===== src/rtl/press_classifier_if.sv =====
`timescale 1ns/1ps
`default_nettype none
// ============================================================================
//  Module   : press_classifier_if
//  Purpose  : Button-side bundle for the press classifier. It carries the
//             debounced level and tick strobe in, and the classification
//             pulses and press counter out.
//  Revision : 1.0  initial release
// ============================================================================
interface press_classifier_if #(
    parameter int CW = 8
);
    logic          db;
    logic          tick;
    logic          short_p;
    logic          long_p;
    logic          double_p;
    logic [CW-1:0] press_cnt;

    // Stimulus side: drives the switch level and the tick strobe
    modport master (
        output db,
        output tick,
        input  short_p,
        input  long_p,
        input  double_p,
        input  press_cnt
    );

    // Classifier side: consumes the switch level and tick, produces results
    modport slave (
        input  db,
        input  tick,
        output short_p,
        output long_p,
        output double_p,
        output press_cnt
    );
endinterface
`default_nettype wire


===== src/rtl/press_classifier.sv =====
`timescale 1ns/1ps
`default_nettype none
// ============================================================================
//  Module   : press_classifier
//  Purpose  : Classifies a debounced push button into short, long and double
//             presses using a slow tick strobe as the time base, and counts
//             every accepted press.
//  Revision : 1.0  initial release
// ============================================================================
module press_classifier #(
    parameter int LONG_TICKS = 100,
    parameter int GAP_TICKS  = 30,
    parameter int CW         = 8
) (
    input  wire logic         clk,
    input  wire logic         reset,
    press_classifier_if.slave bus
);

    // ------------------------------------------------------------------------
    // Constants
    // ------------------------------------------------------------------------
    // Counter value at which the tick in progress completes the interval.
    localparam logic [CW-1:0] c_long_last = CW'(LONG_TICKS - 1);
    localparam logic [CW-1:0] c_gap_last  = CW'(GAP_TICKS - 1);
    localparam logic [CW-1:0] c_cnt_one   = CW'(1);

    // ------------------------------------------------------------------------
    // State encoding
    //   IDLE  : button released, nothing pending
    //   HELD  : first press in progress, timing towards a long press
    //   LONG  : long press reported, waiting for release
    //   GAP   : first press released, waiting for a second press or timeout
    //   HELD2 : second press in progress
    // ------------------------------------------------------------------------
    typedef enum logic [2:0] {
        S_IDLE  = 3'd0,
        S_HELD  = 3'd1,
        S_LONG  = 3'd2,
        S_GAP   = 3'd3,
        S_HELD2 = 3'd4
    } state_t;

    state_t        r_state;
    state_t        w_next_state;

    logic          r_db_q;
    logic [CW-1:0] r_cnt;
    logic [CW-1:0] r_press_cnt;
    logic          r_short_p;
    logic          r_long_p;
    logic          r_double_p;

    logic          w_rise;
    logic          w_fall;
    logic          w_cnt_run;
    logic          w_long_expire;
    logic          w_gap_expire;
    logic          w_short;
    logic          w_long;
    logic          w_double;
    logic          w_accept;

    // ------------------------------------------------------------------------
    // Edge detection
    // ------------------------------------------------------------------------
    // The delayed level resets high so a button already held when reset is
    // released does not look like a fresh rising edge.
    always_ff @(posedge clk or posedge reset) begin
        if (reset) begin
            r_db_q <= 1'b1;
        end else begin
            r_db_q <= bus.db;
        end
    end

    assign w_rise = bus.db & ~r_db_q;
    assign w_fall = ~bus.db & r_db_q;

    // ------------------------------------------------------------------------
    // Tick interval decode
    // ------------------------------------------------------------------------
    // The counter only advances in the timed states; LONG and IDLE wait on
    // edges alone.
    assign w_cnt_run     = (r_state == S_HELD) || (r_state == S_GAP) ||
                           (r_state == S_HELD2);
    assign w_long_expire = bus.tick && (r_cnt == c_long_last);
    assign w_gap_expire  = bus.tick && (r_cnt == c_gap_last);

    // ------------------------------------------------------------------------
    // Next-state and pulse decode
    // ------------------------------------------------------------------------
    // Edges are tested before tick expiry in every state so that an edge
    // arriving with a tick always takes the edge transition and the tick is
    // dropped without producing an expiry pulse.
    always_comb begin
        w_next_state = r_state;
        w_short      = 1'b0;
        w_long       = 1'b0;
        w_double     = 1'b0;
        w_accept     = 1'b0;

        case (r_state)
            S_IDLE: begin
                if (w_rise) begin
                    w_next_state = S_HELD;
                    w_accept     = 1'b1;
                end
            end

            S_HELD: begin
                if (w_fall) begin
                    w_next_state = S_GAP;
                end else if (w_long_expire) begin
                    w_next_state = S_LONG;
                    w_long       = 1'b1;
                end
            end

            S_LONG: begin
                // Release after a long press is silent.
                if (w_fall) begin
                    w_next_state = S_IDLE;
                end
            end

            S_GAP: begin
                if (w_rise) begin
                    w_next_state = S_HELD2;
                    w_accept     = 1'b1;
                end else if (w_gap_expire) begin
                    w_next_state = S_IDLE;
                    w_short      = 1'b1;
                end
            end

            S_HELD2: begin
                // A second press held long enough turns into a plain long
                // press; the first press is then discarded.
                if (w_fall) begin
                    w_next_state = S_IDLE;
                    w_double     = 1'b1;
                end else if (w_long_expire) begin
                    w_next_state = S_LONG;
                    w_long       = 1'b1;
                end
            end

            default: begin
                w_next_state = S_IDLE;
            end
        endcase
    end

    // ------------------------------------------------------------------------
    // State register
    // ------------------------------------------------------------------------
    // Holds the classifier state; reset aborts any press in progress.
    always_ff @(posedge clk or posedge reset) begin
        if (reset) begin
            r_state <= S_IDLE;
        end else begin
            r_state <= w_next_state;
        end
    end

    // ------------------------------------------------------------------------
    // Tick counter
    // ------------------------------------------------------------------------
    // Cleared on every state change so each timed state measures from its
    // own entry; it never wraps because every timed state leaves on expiry.
    always_ff @(posedge clk or posedge reset) begin
        if (reset) begin
            r_cnt <= '0;
        end else if (w_next_state != r_state) begin
            r_cnt <= '0;
        end else if (bus.tick && w_cnt_run) begin
            r_cnt <= r_cnt + c_cnt_one;
        end
    end

    // ------------------------------------------------------------------------
    // Classification pulses
    // ------------------------------------------------------------------------
    // Registered so each pulse lasts one clock, rises on the transition edge
    // and leaves no combinational path from db or tick to the outputs.
    always_ff @(posedge clk or posedge reset) begin
        if (reset) begin
            r_short_p  <= 1'b0;
            r_long_p   <= 1'b0;
            r_double_p <= 1'b0;
        end else begin
            r_short_p  <= w_short;
            r_long_p   <= w_long;
            r_double_p <= w_double;
        end
    end

    // ------------------------------------------------------------------------
    // Press counter
    // ------------------------------------------------------------------------
    // Counts accepted rising edges and wraps naturally at the counter width.
    always_ff @(posedge clk or posedge reset) begin
        if (reset) begin
            r_press_cnt <= '0;
        end else if (w_accept) begin
            r_press_cnt <= r_press_cnt + c_cnt_one;
        end
    end

    // ------------------------------------------------------------------------
    // Outputs
    // ------------------------------------------------------------------------
    assign bus.short_p   = r_short_p;
    assign bus.long_p    = r_long_p;
    assign bus.double_p  = r_double_p;
    assign bus.press_cnt = r_press_cnt;

endmodule
`default_nettype wire


===== src/flat_wrapper.sv =====
// flat-port wrapper written by rule: the top's interface ports become plain ports
module press_classifier_flat 
#(
    parameter int LONG_TICKS = 100,
    parameter int GAP_TICKS  = 30,
    parameter int CW         = 8
)
  (clk, reset, bus_db, bus_tick, bus_short_p, bus_long_p, bus_double_p, bus_press_cnt);
  press_classifier_if #(.CW(CW)) bus_i ();
  input  wire logic clk;
  input  wire logic reset;
  input wire logic [$bits(bus_i.db)-1:0] bus_db;
  input wire logic [$bits(bus_i.tick)-1:0] bus_tick;
  output wire logic [$bits(bus_i.short_p)-1:0] bus_short_p;
  output wire logic [$bits(bus_i.long_p)-1:0] bus_long_p;
  output wire logic [$bits(bus_i.double_p)-1:0] bus_double_p;
  output wire logic [$bits(bus_i.press_cnt)-1:0] bus_press_cnt;
  assign bus_i.db = bus_db;
  assign bus_i.tick = bus_tick;
  assign bus_short_p = bus_i.short_p;
  assign bus_long_p = bus_i.long_p;
  assign bus_double_p = bus_i.double_p;
  assign bus_press_cnt = bus_i.press_cnt;
  press_classifier #(.LONG_TICKS(LONG_TICKS), .GAP_TICKS(GAP_TICKS), .CW(CW)) u_core (.clk(clk), .reset(reset), .bus(bus_i));
endmodule

===== config.mk =====
export PLATFORM = asap7
export DESIGN_NAME = press_classifier_flat
export DESIGN_NICKNAME = d
export VERILOG_FILES = /design/src/rtl/press_classifier_if.sv /design/src/rtl/press_classifier.sv /design/src/flat_wrapper.sv
export SDC_FILE = /design/constraint.sdc
export NUM_CORES = 1
export LEC_CHECK = 0
export ABC_AREA = 1
export BUFFER_PORTS_ARGS = -buffer_cell BUFx4_ASAP7_75t_R
export CAP_MARGIN = 40
export CORE_MARGIN = 2.5
export CORE_UTILIZATION = 45
export CORNER = BC
export DETAILED_ROUTE_END_ITERATION = 6
export SETUP_SLACK_MARGIN = 5.0
export SYNTH_ARGS = -nofsm -noshare
export SYNTH_HDL_FRONTEND = slang
export SYNTH_SLANG_ARGS = --single-unit

===== constraint.sdc =====
# times in ps, capacitances in fF
create_clock -name clk -period 550 [get_ports clk]
set_input_delay 110 -clock clk [delete_from_list [all_inputs] [get_ports clk]]
set_output_delay 110 -clock clk [all_outputs]
set_load 2 [all_outputs]

===== asap7_excerpts/config.mk =====
# From asap7/config.mk (excerpt)
# A value set with ?= is a default, which the design's own settings replace.
export DONT_USE_CELLS          = *x1p*_ASAP7* *xp*_ASAP7*
export DONT_USE_CELLS          += SDF* ICG*
export IO_PLACER_H             ?= M4
export IO_PLACER_V             ?= M5
export PLACE_DENSITY ?= 0.60
export MIN_ROUTING_LAYER       ?= M2
export MIN_CLK_ROUTING_LAYER   ?= M4
export MAX_ROUTING_LAYER       ?= M7

===== asap7_excerpts/tech.lef =====
# From asap7/lef/asap7_tech_1x_201209.lef (excerpt)
LAYER M2
  TYPE ROUTING ;
  DIRECTION HORIZONTAL ;
  WIDTH 0.018 ;
  PITCH 0.045 0.036 ;
END M2
LAYER M3
  TYPE ROUTING ;
  DIRECTION VERTICAL ;
  PITCH 0.036 ;
  WIDTH 0.018 ;
END M3
LAYER M4
  TYPE ROUTING ;
  DIRECTION HORIZONTAL ;
  PITCH 0.048 ;
  WIDTH 0.024 ;
END M4
LAYER M5
  TYPE ROUTING ;
  DIRECTION VERTICAL ;
  PITCH 0.048 ;
  WIDTH 0.024 ;
END M5
LAYER M6
  TYPE ROUTING ;
  DIRECTION HORIZONTAL ;
  PITCH 0.064 ;
  WIDTH 0.032 ;
END M6
LAYER M7
  TYPE ROUTING ;
  DIRECTION VERTICAL ;
  PITCH 0.064 ;
  WIDTH 0.032 ;
  TYPE ROUTING ;
  DIRECTION VERTICAL ;
END M7
# From asap7/lef/asap7sc7p5t_28_R_1x_220121a.lef (excerpt)
SITE asap7sc7p5t
  CLASS CORE ;
  SIZE 0.054 BY 0.270 ;
END asap7sc7p5t

===== asap7_excerpts/setRC.tcl =====
# From asap7/setRC.tcl (excerpt)
# kohm/um and fF/um, for estimates until the routed wires are extracted.
set_layer_rc -layer M2 -resistance 4.62311E-02 -capacitance 1.84542E-01
set_layer_rc -layer M3 -resistance 3.63251E-02 -capacitance 1.53955E-01
set_layer_rc -layer M4 -resistance 2.03083E-02 -capacitance 1.89434E-01
set_layer_rc -layer M5 -resistance 1.93005E-02 -capacitance 1.71593E-01
set_layer_rc -layer M6 -resistance 1.18619E-02 -capacitance 1.76146E-01
set_layer_rc -layer M7 -resistance 1.25311E-02 -capacitance 1.47030E-01
set_wire_rc -signal -resistance 3.23151E-02 -capacitance 1.73323E-01
set_wire_rc -clock -resistance 5.13971E-02 -capacitance 1.44549E-01

===== asap7_excerpts/cells.lib =====
/* An excerpt, not the whole library; the values are those that the flow read. It holds, for a
   selection of cell families, the type with the most instances after synthesis (run 1). It also
   covers part of the worst setup path after synthesis (run 1). Delay tables are given for some arcs
   of that path. Of an arc's conditions, only those that set its delay on the path are kept. The
   other tables are samples, cut to their first index points. Units and nominal conditions, the same
   in each file, are given once. Other cells, attributes and tables are omitted. */
/* asap7/lib/NLDM/asap7sc7p5t_INVBUF_RVT_FF_nldm_220122.lib.gz */
library (asap7sc7p5t_INVBUF_RVT_FF_nldm_211120) {
  delay_model : table_lookup;
  capacitive_load_unit (1,ff);
  leakage_power_unit : "1pW";
  time_unit : "1ps";
  voltage_unit : "1V";
  input_threshold_pct_fall : 50;
  input_threshold_pct_rise : 50;
  nom_temperature : 0;
  nom_voltage : 0.77;
  output_threshold_pct_fall : 50;
  output_threshold_pct_rise : 50;
  slew_lower_threshold_pct_fall : 10;
  slew_lower_threshold_pct_rise : 10;
  slew_upper_threshold_pct_fall : 90;
  slew_upper_threshold_pct_rise : 90;
  operating_conditions (PVT_0P77V_0C) {
    process : 1;
    temperature : 0;
    voltage : 0.77;
  }
  lu_table_template (delay_template_7x7_x1) {
    variable_1 : input_net_transition;
    variable_2 : total_output_net_capacitance;
  }
  cell (INVx1_ASAP7_75t_R) {
    area : 0.04374;
    leakage_power () {
      value : 32.6162;
    }
    pin (Y) {
      direction : output;
      function : "!A";
    }
    pin (A) {
      direction : input;
      capacitance : 0.683716;
    }
  }
  cell (INVx4_ASAP7_75t_R) {
    area : 0.08748;
    pin (Y) {
      direction : output;
      function : "!A";
      timing () {
        related_pin : "A";
        timing_sense : negative_unate;
        timing_type : combinational;
        cell_fall (delay_template_7x7_x1) {
          index_1 ("5, 10, 20, 40, 80, 160, 320");
          index_2 ("2.88, 5.76, 11.52, 23.04, 46.08, 92.16, 184.32");
          values ( \
            "4.56909, 6.31053, 9.6692, 16.4272, 29.8841, 56.7932, 110.66", \
            "5.67323, 7.83062, 11.2904, 18.0819, 31.5197, 58.4424, 112.362", \
            "7.1301, 9.94438, 14.2799, 21.2275, 34.5798, 61.6014, 115.509", \
            "8.92144, 12.7233, 18.5092, 27.2137, 41.056, 68.0348, 121.801", \
            "11.0377, 16.0549, 23.7121, 35.4565, 53.0595, 80.7491, 134.192", \
            "13.2269, 19.9638, 30.1492, 45.7458, 69.2429, 104.854, 160.627", \
            "14.8096, 23.8453, 37.647, 58.6585, 90.0325, 136.844, 208.009" \
          );
        }
      }
    }
    pin (A) {
      direction : input;
      capacitance : 2.5933;
    }
  }
}
/* asap7/lib/NLDM/asap7sc7p5t_SIMPLE_RVT_FF_nldm_211120.lib.gz */
library (asap7sc7p5t_SIMPLE_RVT_FF_nldm_250407) {
  lu_table_template (delay_template_7x7) {
    variable_1 : input_net_transition;
    variable_2 : total_output_net_capacitance;
  }
  power_lut_template (power_template_7x7) {
    variable_1 : input_transition_time;
    variable_2 : total_output_net_capacitance;
  }
  cell (NAND2x1_ASAP7_75t_R) {
    area : 0.08748;
    cell_leakage_power : 73.0228;
    leakage_power () {
      value : 73.0228;
    }
    pin (Y) {
      direction : output;
      function : "(!A) + (!B)";
    }
    pin (A) {
      direction : input;
      capacitance : 1.07898;
    }
    pin (B) {
      direction : input;
      capacitance : 1.08055;
    }
  }
  cell (NAND2x2_ASAP7_75t_R) {
    area : 0.1458;
    pin (Y) {
      direction : output;
      function : "(!A) + (!B)";
      timing () {
        related_pin : "B";
        timing_sense : negative_unate;
        timing_type : combinational;
        cell_rise (delay_template_7x7) {
          index_1 ("5, 10, 20, 40, 80, 160, 320");
          index_2 ("1.44, 2.88, 5.76, 11.52, 23.04, 46.08, 92.16");
          values ( \
            "6.34255, 8.44249, 12.4331, 20.1678, 35.4578, 65.9191, 126.773", \
            "7.92297, 10.0419, 14.0515, 21.8378, 37.182, 67.673, 128.519", \
            "10.1703, 12.9648, 17.418, 25.23, 40.6147, 71.1516, 132.055", \
            "13.4707, 17.103, 22.9483, 32.1045, 47.5638, 78.1597, 139.102", \
            "18.4065, 23.1983, 30.8732, 42.9056, 61.3501, 92.3147, 153.208", \
            "26.0384, 32.2279, 42.4121, 58.3301, 82.613, 119.963, 181.664", \
            "38.362, 46.5426, 59.8287, 80.7345, 113.105, 162.384, 237.035" \
          );
        }
      }
    }
    pin (A) {
      direction : input;
      capacitance : 2.09909;
    }
    pin (B) {
      direction : input;
      capacitance : 2.22176;
    }
  }
  cell (NOR3x1_ASAP7_75t_R) {
    area : 0.16038;
    cell_leakage_power : 48.4867;
    leakage_power () {
      value : 48.4867;
    }
    pin (Y) {
      direction : output;
      function : "(!A * !B * !C)";
      internal_power () {
        related_pin : "C";
        rise_power (power_template_7x7) {
          index_1 ("5, 10, 20");
          index_2 ("0.72, 1.44");
          values ( \
            "1.27169, 1.27575", \
            "1.26203, 1.26694", \
            "1.25463, 1.25823" \
          );
        }
      }
    }
    pin (A) {
      direction : input;
      capacitance : 1.43523;
    }
    pin (B) {
      direction : input;
      capacitance : 1.39649;
    }
    pin (C) {
      direction : input;
      capacitance : 1.3572;
    }
  }
  cell (XOR2x1_ASAP7_75t_R) {
    area : 0.17496;
    pin (Y) {
      direction : output;
      function : "(A * !B) + (!A * B)";
      timing () {
        related_pin : "A";
        timing_sense : positive_unate;
        timing_type : combinational;
        when : "!B";
        cell_rise (delay_template_7x7) {
          index_1 ("5, 10, 20, 40, 80, 160, 320");
          index_2 ("0.72, 1.44, 2.88, 5.76, 11.52, 23.04, 46.08");
          values ( \
            "12.8193, 14.9016, 18.8182, 26.3286, 41.0561, 70.2832, 128.593", \
            "14.3299, 16.3972, 20.2987, 27.8126, 42.5608, 71.7998, 130.117", \
            "16.7442, 18.8103, 22.7048, 30.224, 44.9876, 74.2372, 132.553", \
            "19.9929, 22.0426, 25.8974, 33.4119, 48.1981, 77.4844, 135.848", \
            "24.1297, 26.1834, 30.0183, 37.4711, 52.2226, 81.5221, 139.896", \
            "29.0861, 31.2428, 35.0829, 42.4439, 57.0987, 86.3938, 144.768", \
            "34.3588, 36.7629, 40.7974, 48.0793, 62.5932, 91.7652, 150.042" \
          );
        }
      }
    }
    pin (A) {
      direction : input;
      capacitance : 1.70045;
    }
    pin (B) {
      direction : input;
      capacitance : 1.69692;
    }
  }
  cell (XOR2x2_ASAP7_75t_R) {
    area : 0.16038;
    cell_leakage_power : 157.72;
    leakage_power () {
      value : 157.72;
    }
    pin (Y) {
      direction : output;
      function : "(A * !B) + (!A * B)";
    }
    pin (A) {
      direction : input;
      capacitance : 0.995826;
    }
    pin (B) {
      direction : input;
      capacitance : 1.08174;
    }
  }
}
/* asap7/lib/NLDM/asap7sc7p5t_SEQ_RVT_FF_nldm_220123.lib */
library (asap7sc7p5t_SEQ_RVT_FF_nldm_220123) {
  power_lut_template (passive_power_template_7x1) {
    variable_1 : input_transition_time;
  }
  cell (DFFASRHQNx1_ASAP7_75t_R) {
    area : 0.37908;
    leakage_power () {
      value : 190.671;
    }
    pin (QN) {
      direction : output;
      function : "IQN";
    }
    pin (CLK) {
      direction : input;
      capacitance : 0.503152;
      internal_power () {
        when : "(!D * !RESETN * !SETN * !QN)";
        rise_power (passive_power_template_7x1) {
          index_1 ("5, 10");
          values ( \
            "0.3345, 0.32966" \
          );
        }
      }
    }
    pin (D) {
      direction : input;
      capacitance : 0.623429;
    }
    pin (RESETN) {
      direction : input;
      capacitance : 0.802909;
    }
    pin (SETN) {
      direction : input;
      capacitance : 1.16446;
    }
    ff (IQN,IQNN) {
      clear : "!SETN";
      clocked_on : "CLK";
      next_state : "!D";
      preset : "!RESETN";
    }
  }
}

# [The excerpt's cells in the synthesized netlist (run 1)]
[synth_cells_by_type] lib_cell="INVx1" n=25 total_area_um2=1.094
[synth_cells_by_type] lib_cell="DFFASRHQNx1" n=23 total_area_um2=8.719
[synth_cells_by_type] lib_cell="NAND2x1" n=12 total_area_um2=1.050
[synth_cells_by_type] lib_cell="NOR3x1" n=11 total_area_um2=1.764
[synth_cells_by_type] lib_cell="XOR2x2" n=9 total_area_um2=1.443
[synth_cells_by_type] lib_cell="NAND2x2" n=5 total_area_um2=0.729
[synth_cells_by_type] lib_cell="XOR2x1" n=3 total_area_um2=0.525
[synth_cells_by_type] lib_cell="INVx4" n=2 total_area_um2=0.175
[synth_cells_by_type] lib_cell="other types (19)" n=73 total_area_um2=7.713
[synth_cells_by_type] lib_cell="total" n=163 total_area_um2=23.211

# [Slew, load and delay along the worst setup path after synthesis (run 1)]
# No wires, ideal clock.
[synth_launch] kind="input to register" input_arrival_ps=110.0
[synth_path_arcs] lib_cell="NAND2x1" arc="B -> Y" edges="fall -> rise" input_slew_ps=0.0 fanout=2 output_load_fF=2.02 cell_delay_ps=8.3
[synth_path_arcs] lib_cell="INVx1" arc="A -> Y" edges="rise -> fall" input_slew_ps=20.2 fanout=2 output_load_fF=1.74 cell_delay_ps=11.1
[synth_path_arcs] lib_cell="AND3x4" arc="A -> Y" edges="fall -> fall" input_slew_ps=13.4 fanout=3 output_load_fF=4.26 cell_delay_ps=21.0
[synth_path_arcs] lib_cell="NOR2x2" arc="B -> Y" edges="fall -> rise" input_slew_ps=10.5 fanout=6 output_load_fF=5.77 cell_delay_ps=13.6
[synth_path_arcs] lib_cell="INVx4" arc="A -> Y" edges="rise -> fall" input_slew_ps=20.8 fanout=5 output_load_fF=4.74 cell_delay_ps=9.0
[synth_path_arcs] lib_cell="NAND2x2" arc="B -> Y" edges="fall -> rise" input_slew_ps=10.9 fanout=2 output_load_fF=3.15 cell_delay_ps=10.7
[synth_path_arcs] lib_cell="NOR2x2" arc="B -> Y" edges="rise -> fall" input_slew_ps=16.4 fanout=2 output_load_fF=3.91 cell_delay_ps=12.1
[synth_path_arcs] lib_cell="NAND2x2" arc="B -> Y" edges="fall -> rise" input_slew_ps=19.5 fanout=1 output_load_fF=1.70 cell_delay_ps=10.6
[synth_path_arcs] lib_cell="XOR2x1" arc="A -> Y" edges="rise -> rise" input_slew_ps=13.1 fanout=1 output_load_fF=0.62 cell_delay_ps=14.8
[synth_path_end] arrival_ps=221.1 required_ps=534.9 path_slack_ps=313.8

==> results of run 1 <==
[flip-flops by register name, summed over array words and instances (netlist names)]
register / flops
u_core.bus.press_cnt: 8
u_core.r_cnt: 8
u_core.r_state: 3
u_core.bus.double_p: 1
u_core.bus.long_p: 1
u_core.bus.short_p: 1
u_core.r_db_q: 1
[synthesized netlist by cell type (2+ instances only)]
| cell | instances | area (um^2) |
|---|---|---|
| INVx2 | 9 | 0.525 |
| AND2x2 | 7 | 0.612 |
| NAND2x1 | 12 | 1.05 |
| DFFASRHQNx1 | 23 | 8.72 |
| AND3x2 | 2 | 0.204 |
| NOR2x1 | 10 | 0.875 |
| AOI21x1 | 8 | 0.933 |
| OAI21x1 | 6 | 0.700 |
| AO21x1 | 6 | 0.525 |
| NAND2x2 | 5 | 0.729 |
| XNOR2x1 | 2 | 0.350 |
| NOR3x1 | 11 | 1.76 |
| XOR2x2 | 9 | 1.44 |
| AND3x1 | 3 | 0.262 |
| INVx1 | 25 | 1.09 |
| NOR2x2 | 6 | 0.875 |
| XOR2x1 | 3 | 0.525 |
| INVx4 | 2 | 0.175 |
| NAND3x1 | 5 | 0.802 |
| AND4x1 | 2 | 0.204 |
[final cells by class]
class | instances | area (um^2) | area share [%]
flip-flops and latches | 23 | 8.72 | 32.2
clock buffers | 4 | 0.292 | 1.08
repair buffers | 14 | 1.43 | 5.27
tie cells | 23 | 1.01 | 3.71
well taps | 50 | 1.46 | 5.38
inverters | 36 | 1.79 | 6.62
multi-input cells | 101 | 12.4 | 45.7
[layer usage]
metal | vias to the layer above | GRT usage [%] | wire length (um)
M7 | - | 0 | 0
M6 | 0 | 0 | 0
M4 | 7 | 1.22 | 28
M2 | 759 | 7.40 | 156
M1 | 548 | - | -
M5 | 0 | 1.03 | 8
M3 | 49 | 6.07 | 174
[metrics by stage]
step | utilization, % | hold WS, ps
3_5_place_dp | 55.7 | 42.1
3_3_place_gp | 55.7 | 41.6
4_1_cts | 56.3 | 42.7
2_1_floorplan | - | 40.1
5_1_grt | 56.3 | 44.7
6_report | 56.3 | 42.2
[path summary, 6_finish.rpt]
kind                                                           from                                   to  slack, ps  cells after the start
worst max register to register          u_core.r_state[2]$_DFF_PP0_          u_core.r_cnt[1]$_DFFE_PP0P_        331                      9
min in group asynchronous                                     reset          u_core.r_cnt[6]$_DFFE_PP0P_        112                      2
worst max-delay path                                         bus_db          u_core.r_cnt[1]$_DFFE_PP0P_        311                      9
worst min-delay path            u_core.bus.press_cnt[3]$_DFFE_PP0P_  u_core.bus.press_cnt[3]$_DFFE_PP0P_         42                      1
max in group asynchronous                                     reset              u_core.r_db_q$_DFF_PP1_        384                      2
worst min register to register  u_core.bus.press_cnt[3]$_DFFE_PP0P_  u_core.bus.press_cnt[3]$_DFFE_PP0P_         42                      1
[worst reg2reg max path, stage by stage, from the launching register on]
cell,delay [ps]
DFFASRHQNx1,67
INVx4,15
NOR2x2,13
NAND3x1,17
INVx1,13
AOI21x1,13
NAND2x1,9
NOR2x1,11
AOI21x1,31
NOR3x1,17
[power by group through the flow]
stage | Sequential (mW) | Combinational (mW) | Clock (mW)
floorplan | 0.0734 | 0.114 | 0
global placement | 0.0772 | 0.124 | 0
detailed placement | 0.0772 | 0.126 | 0
CTS | 0.0758 | 0.126 | 0.0292
global route | 0.0767 | 0.130 | 0.0313
finish | 0.0757 | 0.124 | 0.0284
[kinds of logic (layout without fill, tap and decap cells)]
logic type      count (synthesis)  in the layout
simple gates                   65             65
buf+inv                        38             54
flops                          23             23
compound gates                 22             22
xor+xnor                       14             14
other cells                     1             23
==> flow_summary.json, run 1 <==
{
  "ys_seq_area_share_pct": 37.6,
  "leakagePower_nw": 13.5,
  "slew_headroom_pct": 54.4,
  "critical_path_class": "in -> reg",
  "finalSetupViolCount": 0,
  "fin_cells": 251,
  "critPathTopFamily": "simple AND/OR/NAND/NOR gates",
  "crit_path_end_kind": "register",
  "chipHeight_um": 12.2,
  "fin_skew_ps": 3.03,
  "numCtsBuffers": 3,
  "hold_viol": 0,
  "wire_per_inst_um": 1.47,
  "grt_usage_pct": 3.23,
  "synth_comb_area_leader": "simple AND/OR/NAND/NOR gates",
  "place_ws_ps": 274,
  "syn_to_final_growth_pct": 16.7,
  "p_int_mw": 0.122,
  "p_comb_share_pct": 54.4,
  "postCtsSetupBuffers": 0,
  "place_area_um2": 26.8,
  "drv_cap": 0,
  "fmax_ghz": 4.18,
  "firstDrtPassIters": 2,
  "ctsResizeCount": 0,
  "grt_pass1_vias": 1318,
  "dp_hpwl_um": 307,
  "switchingPower_mw": 0.106,
  "grt_overflow": 0,
  "dp_cells": 247,
  "gp_congestion": 0.543,
  "final.fill_count": 253,
  "async_reset_ff_share_pct": 100,
  "die-width_um": 12.2,
  "final_cell_mix": "INVx1 (25), DFFASRHQNx1 (23), TIEHIx1 (23), BUFx4 (14), NAND2x1 (12)",
  "finalPower_mw": 0.228,
  "cts.clk_slew.worst_paths_ps": 28,
  "final_common_cell": "INVx1",
  "drive_gt1_share_pct": 30.3,
  "cts-root-buf": "BUFx2",
  "synth-adder-area-share_pct": 0,
  "cellPowerDensity_mw_per_mm2": 8420,
  "vias": 1363,
  "path_cells": "BUFx4 -> NOR2x1 -> INVx1 -> OAI21x1 -> NAND2x1 -> NAND2x1 -> NOR2x1 -> AOI21x1 -> NOR3x1",
  "synth_area_um2": 23.2,
  "outcome": "completed",
  "diodes": 0,
  "finalSetupTns_ps": 0,
  "synth-main-ff-cell": "DFFASRHQNx1",
  "ir_drop_uv": 1870,
  "syn_avg_cell_area_um2": 0.142,
  "worstPathMaxFanout": 8,
  "finish.instance_area_um2": 27.1,
  "crit_required_ps": 572,
  "p_seq_share_pct": 33.2,
  "grt_max_degree": 24,
  "synth_cell_types": 27,
  "cts.sinks": 23,
  "synthSimpleGateAreaFrac_pct": 33.2,
  "drtAntennaViolNets": 0,
  "grt_pass1_wl_um": 638,
  "max_stage_delay_ps": 30,
  "fin_crit_sh_pct": 43.5,
  "start_util_pct": 48.2,
  "clock_path_buffers": 2,
  "core_region_area_um2": 48.1,
  "crit_slowest_cell": "AOI21x1",
  "dieArea_um2": 148,
  "rsz0062_at_grt": "false",
  "arrival_ps": 261,
  "crit_buf_inv": 2,
  "fp-row-count": 25,
  "hold_path_class": "reg -> reg",
  "postSynthCellCount": 163,
  "portBuffers": 14,
  "clock_latency_ps": 35,
  "tritoncts": "done",
  "ctsHoldBuffers": 0,
  "via_per_inst": 5.43,
  "start_kind": "input port",
  "synth-seq-cells": 23,
  "swShare_pct": 46.5,
  "slew_violations": 0,
  "fin_ws_ps": 311,
  "clock_power_share_pct": 12.4,
  "drtIter0Drc": 6,
  "finalCriticalPeriod_ps": 239,
  "synth_compound_area_share_pct": 10.2,
  "finalWirelength_um": 368,
  "io_pins": 15,
  "num-nets-final": 206,
  "cts-htree-levels": 1,
  "drc": 0,
  "synth_xor_area_share_pct": 9.99,
  "tightest_slew_ps": 146,
  "yosys_warnings": 1
}
(Power assumes the default switching activity.)
==> run 2: changes to the inputs <==
PLACE_DENSITY = 0.67   (was unset)
clock period = 210 ps   (was 550 ps; I/O delays follow)
==> flow_summary.json, run 2 (same netlist as run 1, synthesis figures left out) <==
{
  "drtIter0Drc": 29,
  "path_cells": "INVx4 -> NOR2x2 -> NAND3x1 -> INVx1 -> AOI21x1 -> NAND2x1 -> NOR2x1 -> AOI21x1 -> BUFx6f -> NOR3x1",
  "num-nets-final": 222,
  "die-width_um": 12.2,
  "crit_required_ps": 233,
  "final_cell_mix": "INVx1 (25), DFFASRHQNx1 (23), TIEHIx1 (23), BUFx4 (14), BUFx3 (14)",
  "slew_headroom_pct": 85.1,
  "vias": 1377,
  "start_util_pct": 48.2,
  "leakagePower_nw": 15.8,
  "cts.clk_slew.worst_paths_ps": 31,
  "hold_path_class": "in -> reg",
  "numCtsBuffers": 3,
  "swShare_pct": 45.1,
  "diodes": 0,
  "portBuffers": 14,
  "max_stage_delay_ps": 60,
  "crit_path_end_kind": "register",
  "clock_path_buffers": 2,
  "fin_skew_ps": 4.68,
  "drive_gt1_share_pct": 35.5,
  "firstDrtPassIters": 3,
  "final.fill_count": 249,
  "worstPathMaxFanout": 8,
  "reg2reg_from": "u_core.r_state[2]$_DFF_PP0_",
  "rsz0062_at_grt": "true",
  "tritoncts": "done",
  "core_region_area_um2": 48.1,
  "p_comb_share_pct": 58.7,
  "clock_latency_ps": 38,
  "fp-row-count": 25,
  "cts-root-buf": "BUFx2",
  "r2r_cells": 10,
  "clock_power_share_pct": 12.0,
  "finalSetupViolCount": 0,
  "switchingPower_mw": 0.289,
  "grt_usage_pct": 3.22,
  "arrival_ps": 224,
  "fin_crit_sh_pct": 95.8,
  "grt_pass1_wl_um": 645,
  "dieArea_um2": 148,
  "slew_violations": 0,
  "worst_hold_slack_ps": 6.07,
  "final_util_pct": 59.5,
  "chipHeight_um": 12.2,
  "syn_to_final_growth_pct": 23.2,
  "io_pins": 15,
  "p_int_mw": 0.351,
  "ir_drop_uv": 5140,
  "reg2reg_to": "u_core.r_cnt[5]$_DFFE_PP0P_",
  "crit_slowest_cell": "DFFASRHQNx1",
  "cellPowerDensity_mw_per_mm2": 22400,
  "gp_congestion": 0.535,
  "finish.instance_area_um2": 28.6,
  "fin_ws_ps": 8.87,
  "place_area_um2": 27.5,
  "dp_hpwl_um": 309,
  "drv_cap": 0,
  "finalWirelength_um": 371,
  "wire_per_inst_um": 1.39,
  "finalCriticalPeriod_ps": 201,
  "via_per_inst": 5.16,
  "path_common_cell": "AOI21x1",
  "hold_start": "bus_db",
  "finalSetupTns_ps": 0,
  "setup.worst_path.end": "u_core.r_cnt[5]$_DFFE_PP0P_",
  "cp-startpoint": "u_core.r_state[2]$_DFF_PP0_",
  "outcome": "completed",
  "start_kind": "register",
  "drtAntennaViolNets": 0,
  "grt_pass1_vias": 1387,
  "grt_overflow": 0,
  "p_seq_share_pct": 29.3,
  "critical_path_class": "reg -> reg",
  "hold_viol": 0,
  "drc": 0,
  "cts-htree-levels": 1,
  "place_ws_ps": 7.71,
  "tightest_slew_ps": 47.5,
  "final_common_cell": "INVx1",
  "ctsHoldBuffers": 0,
  "reg2reg_slack_ps": 9,
  "cts.sinks": 23,
  "fmax_ghz": 4.97,
  "grt_max_degree": 18
}
run 2: cell count changes in the layout (fill, tap and decap cells not counted):
cell | previous run | this run
BUFx3 | 0 | 14
BUFx6f | 0 | 2
run 2: metal layers:
metal | GRT usage [%] | wire, um | vias to the layer above
M3 | 6.21 | 177 | 32
M1 | - | - | 576
M2 | 7.58 | 167 | 763
M4 | 1.06 | 19 | 6
M7 | 0 | 0 | -
M6 | 0 | 0 | 0
M5 | 0.705 | 6 | 0
run 2: final cells by class:
| cell class | count | area (um^2) | area share, % |
|---|---|---|---|
| tie | 23 | 1.01 | 3.52 |
| timing repair buffer | 30 | 2.95 | 10.3 |
| tap | 50 | 1.46 | 5.10 |
| sequential | 23 | 8.72 | 30.5 |
| inverter | 36 | 1.79 | 6.27 |
| clock buffer | 4 | 0.292 | 1.02 |
| multi-input combinational | 101 | 12.4 | 43.3 |
run 2: worst min path at each step:
stage	slack, ps	cells past startpoint	end
2_1_floorplan	32	0	u_core.r_db_q$_DFF_PP1_
3_3_place_gp	41	1	u_core.bus.press_cnt[3]$_DFFE_PP0P_
3_5_place_dp	42	1	u_core.bus.press_cnt[3]$_DFFE_PP0P_
4_1_cts	7	1	u_core.r_db_q$_DFF_PP1_
5_1_grt	5	1	u_core.r_db_q$_DFF_PP1_
6_report	6	1	u_core.r_db_q$_DFF_PP1_
run 2: power by group through the flow:
stage | combinational (mW) | sequential, mW | clock (mW)
2_1_floorplan | 0.299 | 0.192 | 0
3_3_place_gp | 0.360 | 0.196 | 0
3_5_place_dp | 0.362 | 0.197 | 0
5_1_grt | 0.396 | 0.190 | 0.0842
4_1_cts | 0.363 | 0.193 | 0.0781
6_report | 0.376 | 0.188 | 0.0766
run 2: through the flow:
stage | total power, mW | instances
floorplan | 0.492 | 185
global placement | 0.556 | 254
detailed placement | 0.559 | 254
CTS | 0.634 | 258
global route | 0.671 | 267
finish | 0.640 | 267
run 2: timing repair:
action | 4_1_cts | 5_1_grt
setup buffers | 0 | 9
endpoints found under the setup margin | 0 | 9
resized for setup | 0 | 0
hold endpoints to repair | 0 | 0
run 2: worst max-delay path: cells and delay by family, from the launching register on:
kind            cells  cell delay, ps
compound gates      2              22
buf+inv             3              44
flops               1              60
simple gates        5              56
==> run 3: changes to the inputs <==
ABC_AREA = unset   (was 1)
PLACE_DENSITY = 0.68   (was 0.67)
==> flow_summary.json, run 3 <==
{
  "outcome": "finished with violations",
  "violations": "negative setup slack",
  "tritoncts": "done",
  "cellPowerDensity_mw_per_mm2": 26400,
  "fin_ws_ps": -0.717,
  "cts-htree-levels": 1,
  "final_cell_mix": "BUFx3 (25), DFFASRHQNx1 (23), TIEHIx1 (23), INVx1 (22), BUFx4 (14)",
  "wire_per_inst_um": 1.51,
  "finish.instance_area_um2": 25.5,
  "via_per_inst": 5.55,
  "slew_violations": 0,
  "critPathTopFamily": "simple AND/OR/NAND/NOR gates",
  "ir_drop_uv": 7690,
  "io_pins": 15,
  "portBuffers": 14,
  "synth_top_area_share_pct": 46.2,
  "die-width_um": 11.5,
  "cts-root-buf": "BUFx2",
  "fmax_ghz": 4.75,
  "hold_viol": 0,
  "drtAntennaViolNets": 0,
  "drive_gt1_share_pct": 43.4,
  "final.fill_count": 221,
  "diodes": 0,
  "rsz0062_at_grt": "true",
  "dp_hpwl_um": 286,
  "clock_latency_ps": 35,
  "crit_buf_inv": 2,
  "start_kind": "register",
  "worst_hold_slack_ps": 9.94,
  "synth_area_um2": 18.9,
  "grt_pass1_vias": 1347,
  "crit_slowest_cell": "DFFASRHQNx1",
  "slew_headroom_pct": 77.3,
  "gp_congestion": 0.489,
  "firstDrtPassIters": 2,
  "yosys_warnings": 1,
  "tightest_slew_ps": 72.8,
  "async_reset_ff_share_pct": 100,
  "worstPathMaxFanout": 8,
  "crit_path_end_kind": "register",
  "finalSetupViolCount": 1,
  "synth_cell_types": 29,
  "arrival_ps": 234,
  "syn_avg_cell_area_um2": 0.142,
  "cts.sinks": 23,
  "start_util_pct": 47.3,
  "synth-main-ff-cell": "DFFASRHQNx1",
  "ctsHoldBuffers": 0,
  "dieArea_um2": 132,
  "drtIter0Drc": 47,
  "dp_cells": 230,
  "grt_usage_pct": 3.36,
  "leakagePower_nw": 15.6,
  "yosys.cell_count.top_type": "INVx1",
  "max_stage_delay_ps": 50,
  "multi_input_area_um2": 8.73,
  "finalWirelength_um": 368,
  "core_region_area_um2": 39.9,
  "numCtsBuffers": 3,
  "syn_to_final_growth_pct": 35.1,
  "num-nets-final": 203,
  "place_ws_ps": -2.01,
  "fin_skew_ps": 2.71,
  "ys_seq_area_share_pct": 46.2,
  "path_cells": "BUFx6f -> INVx2 -> AND4x1 -> AO32x1 -> OR2x2 -> AND4x2 -> OA211x2",
  "fp-row-count": 23,
  "synth_area_leaders": "DFFASRHQNx1 (46%), XNOR2x2 (6.8%), INVx1 (5.6%), AND2x2 (5.1%), NAND2x1 (3.2%)",
  "fin_cells": 244,
  "crit_required_ps": 233,
  "finalPower_mw": 0.674,
  "synth_top_area_cell": "DFFASRHQNx1",
  "synth-seq-cells": 23,
  "cts.clk_slew.worst_paths_ps": 28,
  "synth_common_cells": "INVx1 (24), DFFASRHQNx1 (23), AND2x2 (11), XNOR2x2 (8), NAND2x1 (7)",
  "drv_cap": 0,
  "drc": 0,
  "chipHeight_um": 11.5,
  "grt_max_degree": 13,
  "final_common_cell": "BUFx3",
  "postSynthCellCount": 133,
  "place_area_um2": 24.2,
  "seq_area_um2": 8.72,
  "grt_overflow": 0,
  "finalCriticalPeriod_ps": 211,
  "critical_path_class": "reg -> reg",
  "grt_pass1_wl_um": 599,
  "fin_crit_sh_pct": 100,
  "clock_path_buffers": 2,
  "hold_path_class": "in -> reg",
  "vias": 1353
}
==> run 3: final timing paths <==
kind	startpoint	to	slack (ps)	depth (start not counted)
setup / recovery	u_core.r_state[1]$_DFF_PP0_	u_core.r_cnt[4]$_DFFE_PP0P_	-0.7	7
hold / removal	bus_db	u_core.r_db_q$_DFF_PP1_	10	1
setup reg to reg	u_core.r_state[1]$_DFF_PP0_	u_core.r_cnt[4]$_DFFE_PP0P_	-0.7	7
hold reg to reg	u_core.bus.press_cnt[3]$_DFFE_PP0P_	u_core.bus.press_cnt[4]$_DFFE_PP0P_	54	2
max in group asynchronous	reset	u_core.r_state[0]$_DFF_PP0_	138	3
min in group asynchronous	reset	u_core.r_cnt[5]$_DFFE_PP0P_	23	2
==> run 3: routing by layer <==
metal	up-vias	GRT usage (%)	share of wire, %	wire (um)
M6	0	0	0	0
M1	540	-	-	-
M2	749	6.95	38	139
M7	-	0	0	0
M3	55	7.38	54	199
M4	9	1.02	6.5	24
M5	0	0.702	1.4	5
==> run 3: logic make-up after synthesis <==
logic type / Yosys count / synth area share (%)
AO/OA/AOI/OAI: 18 / 10.9
buffers and inverters: 29 / 8.03
XOR/XNOR: 11 / 9.34
flip-flops: 23 / 46.2
AND/OR/NAND/NOR: 51 / 25.3
other: 1 / 0.232
==> run 3: worst reg2reg max path, delay by kind of cell, from the launching register on <==
family / cells / stage delay, ps
AO/OA/AOI/OAI: 2 / 47
flip-flops: 1 / 50
AND/OR/NAND/NOR: 3 / 76
buffers and inverters: 2 / 27
==> run 3: report_power, final <==
part	switching, mW	internal [mW]
Sequential	0.0391	0.177
Clock	0.0488	0.0256
Combinational	0.162	0.221
Total	0.250	0.424
==> run 3: per-stage QoR <==
step                utilization [%]  setup TNS, ps
floorplan                         -          -5.25
global route                   63.9          -11.3
finish                         63.9         -0.717
CTS                            62.3         -0.231
detailed placement             60.6          -2.59
global placement               60.6         -0.889
==> run 3: cell type report <==
cell class	count	share of cell area, %
multi-input cells	80	34.2
repair buffers	44	17.0
inverters	24	4.23
clock buffers	4	1.14
flip-flops and latches	23	34.2
well taps	46	5.26
tie cells	23	3.94
==> run 3: timing repair <==
action,CTS,global route
hold endpoints to repair,0,0
resized for setup,1,3
pin swaps,8,7
endpoints found under the setup margin,9,9
setup buffers,4,6
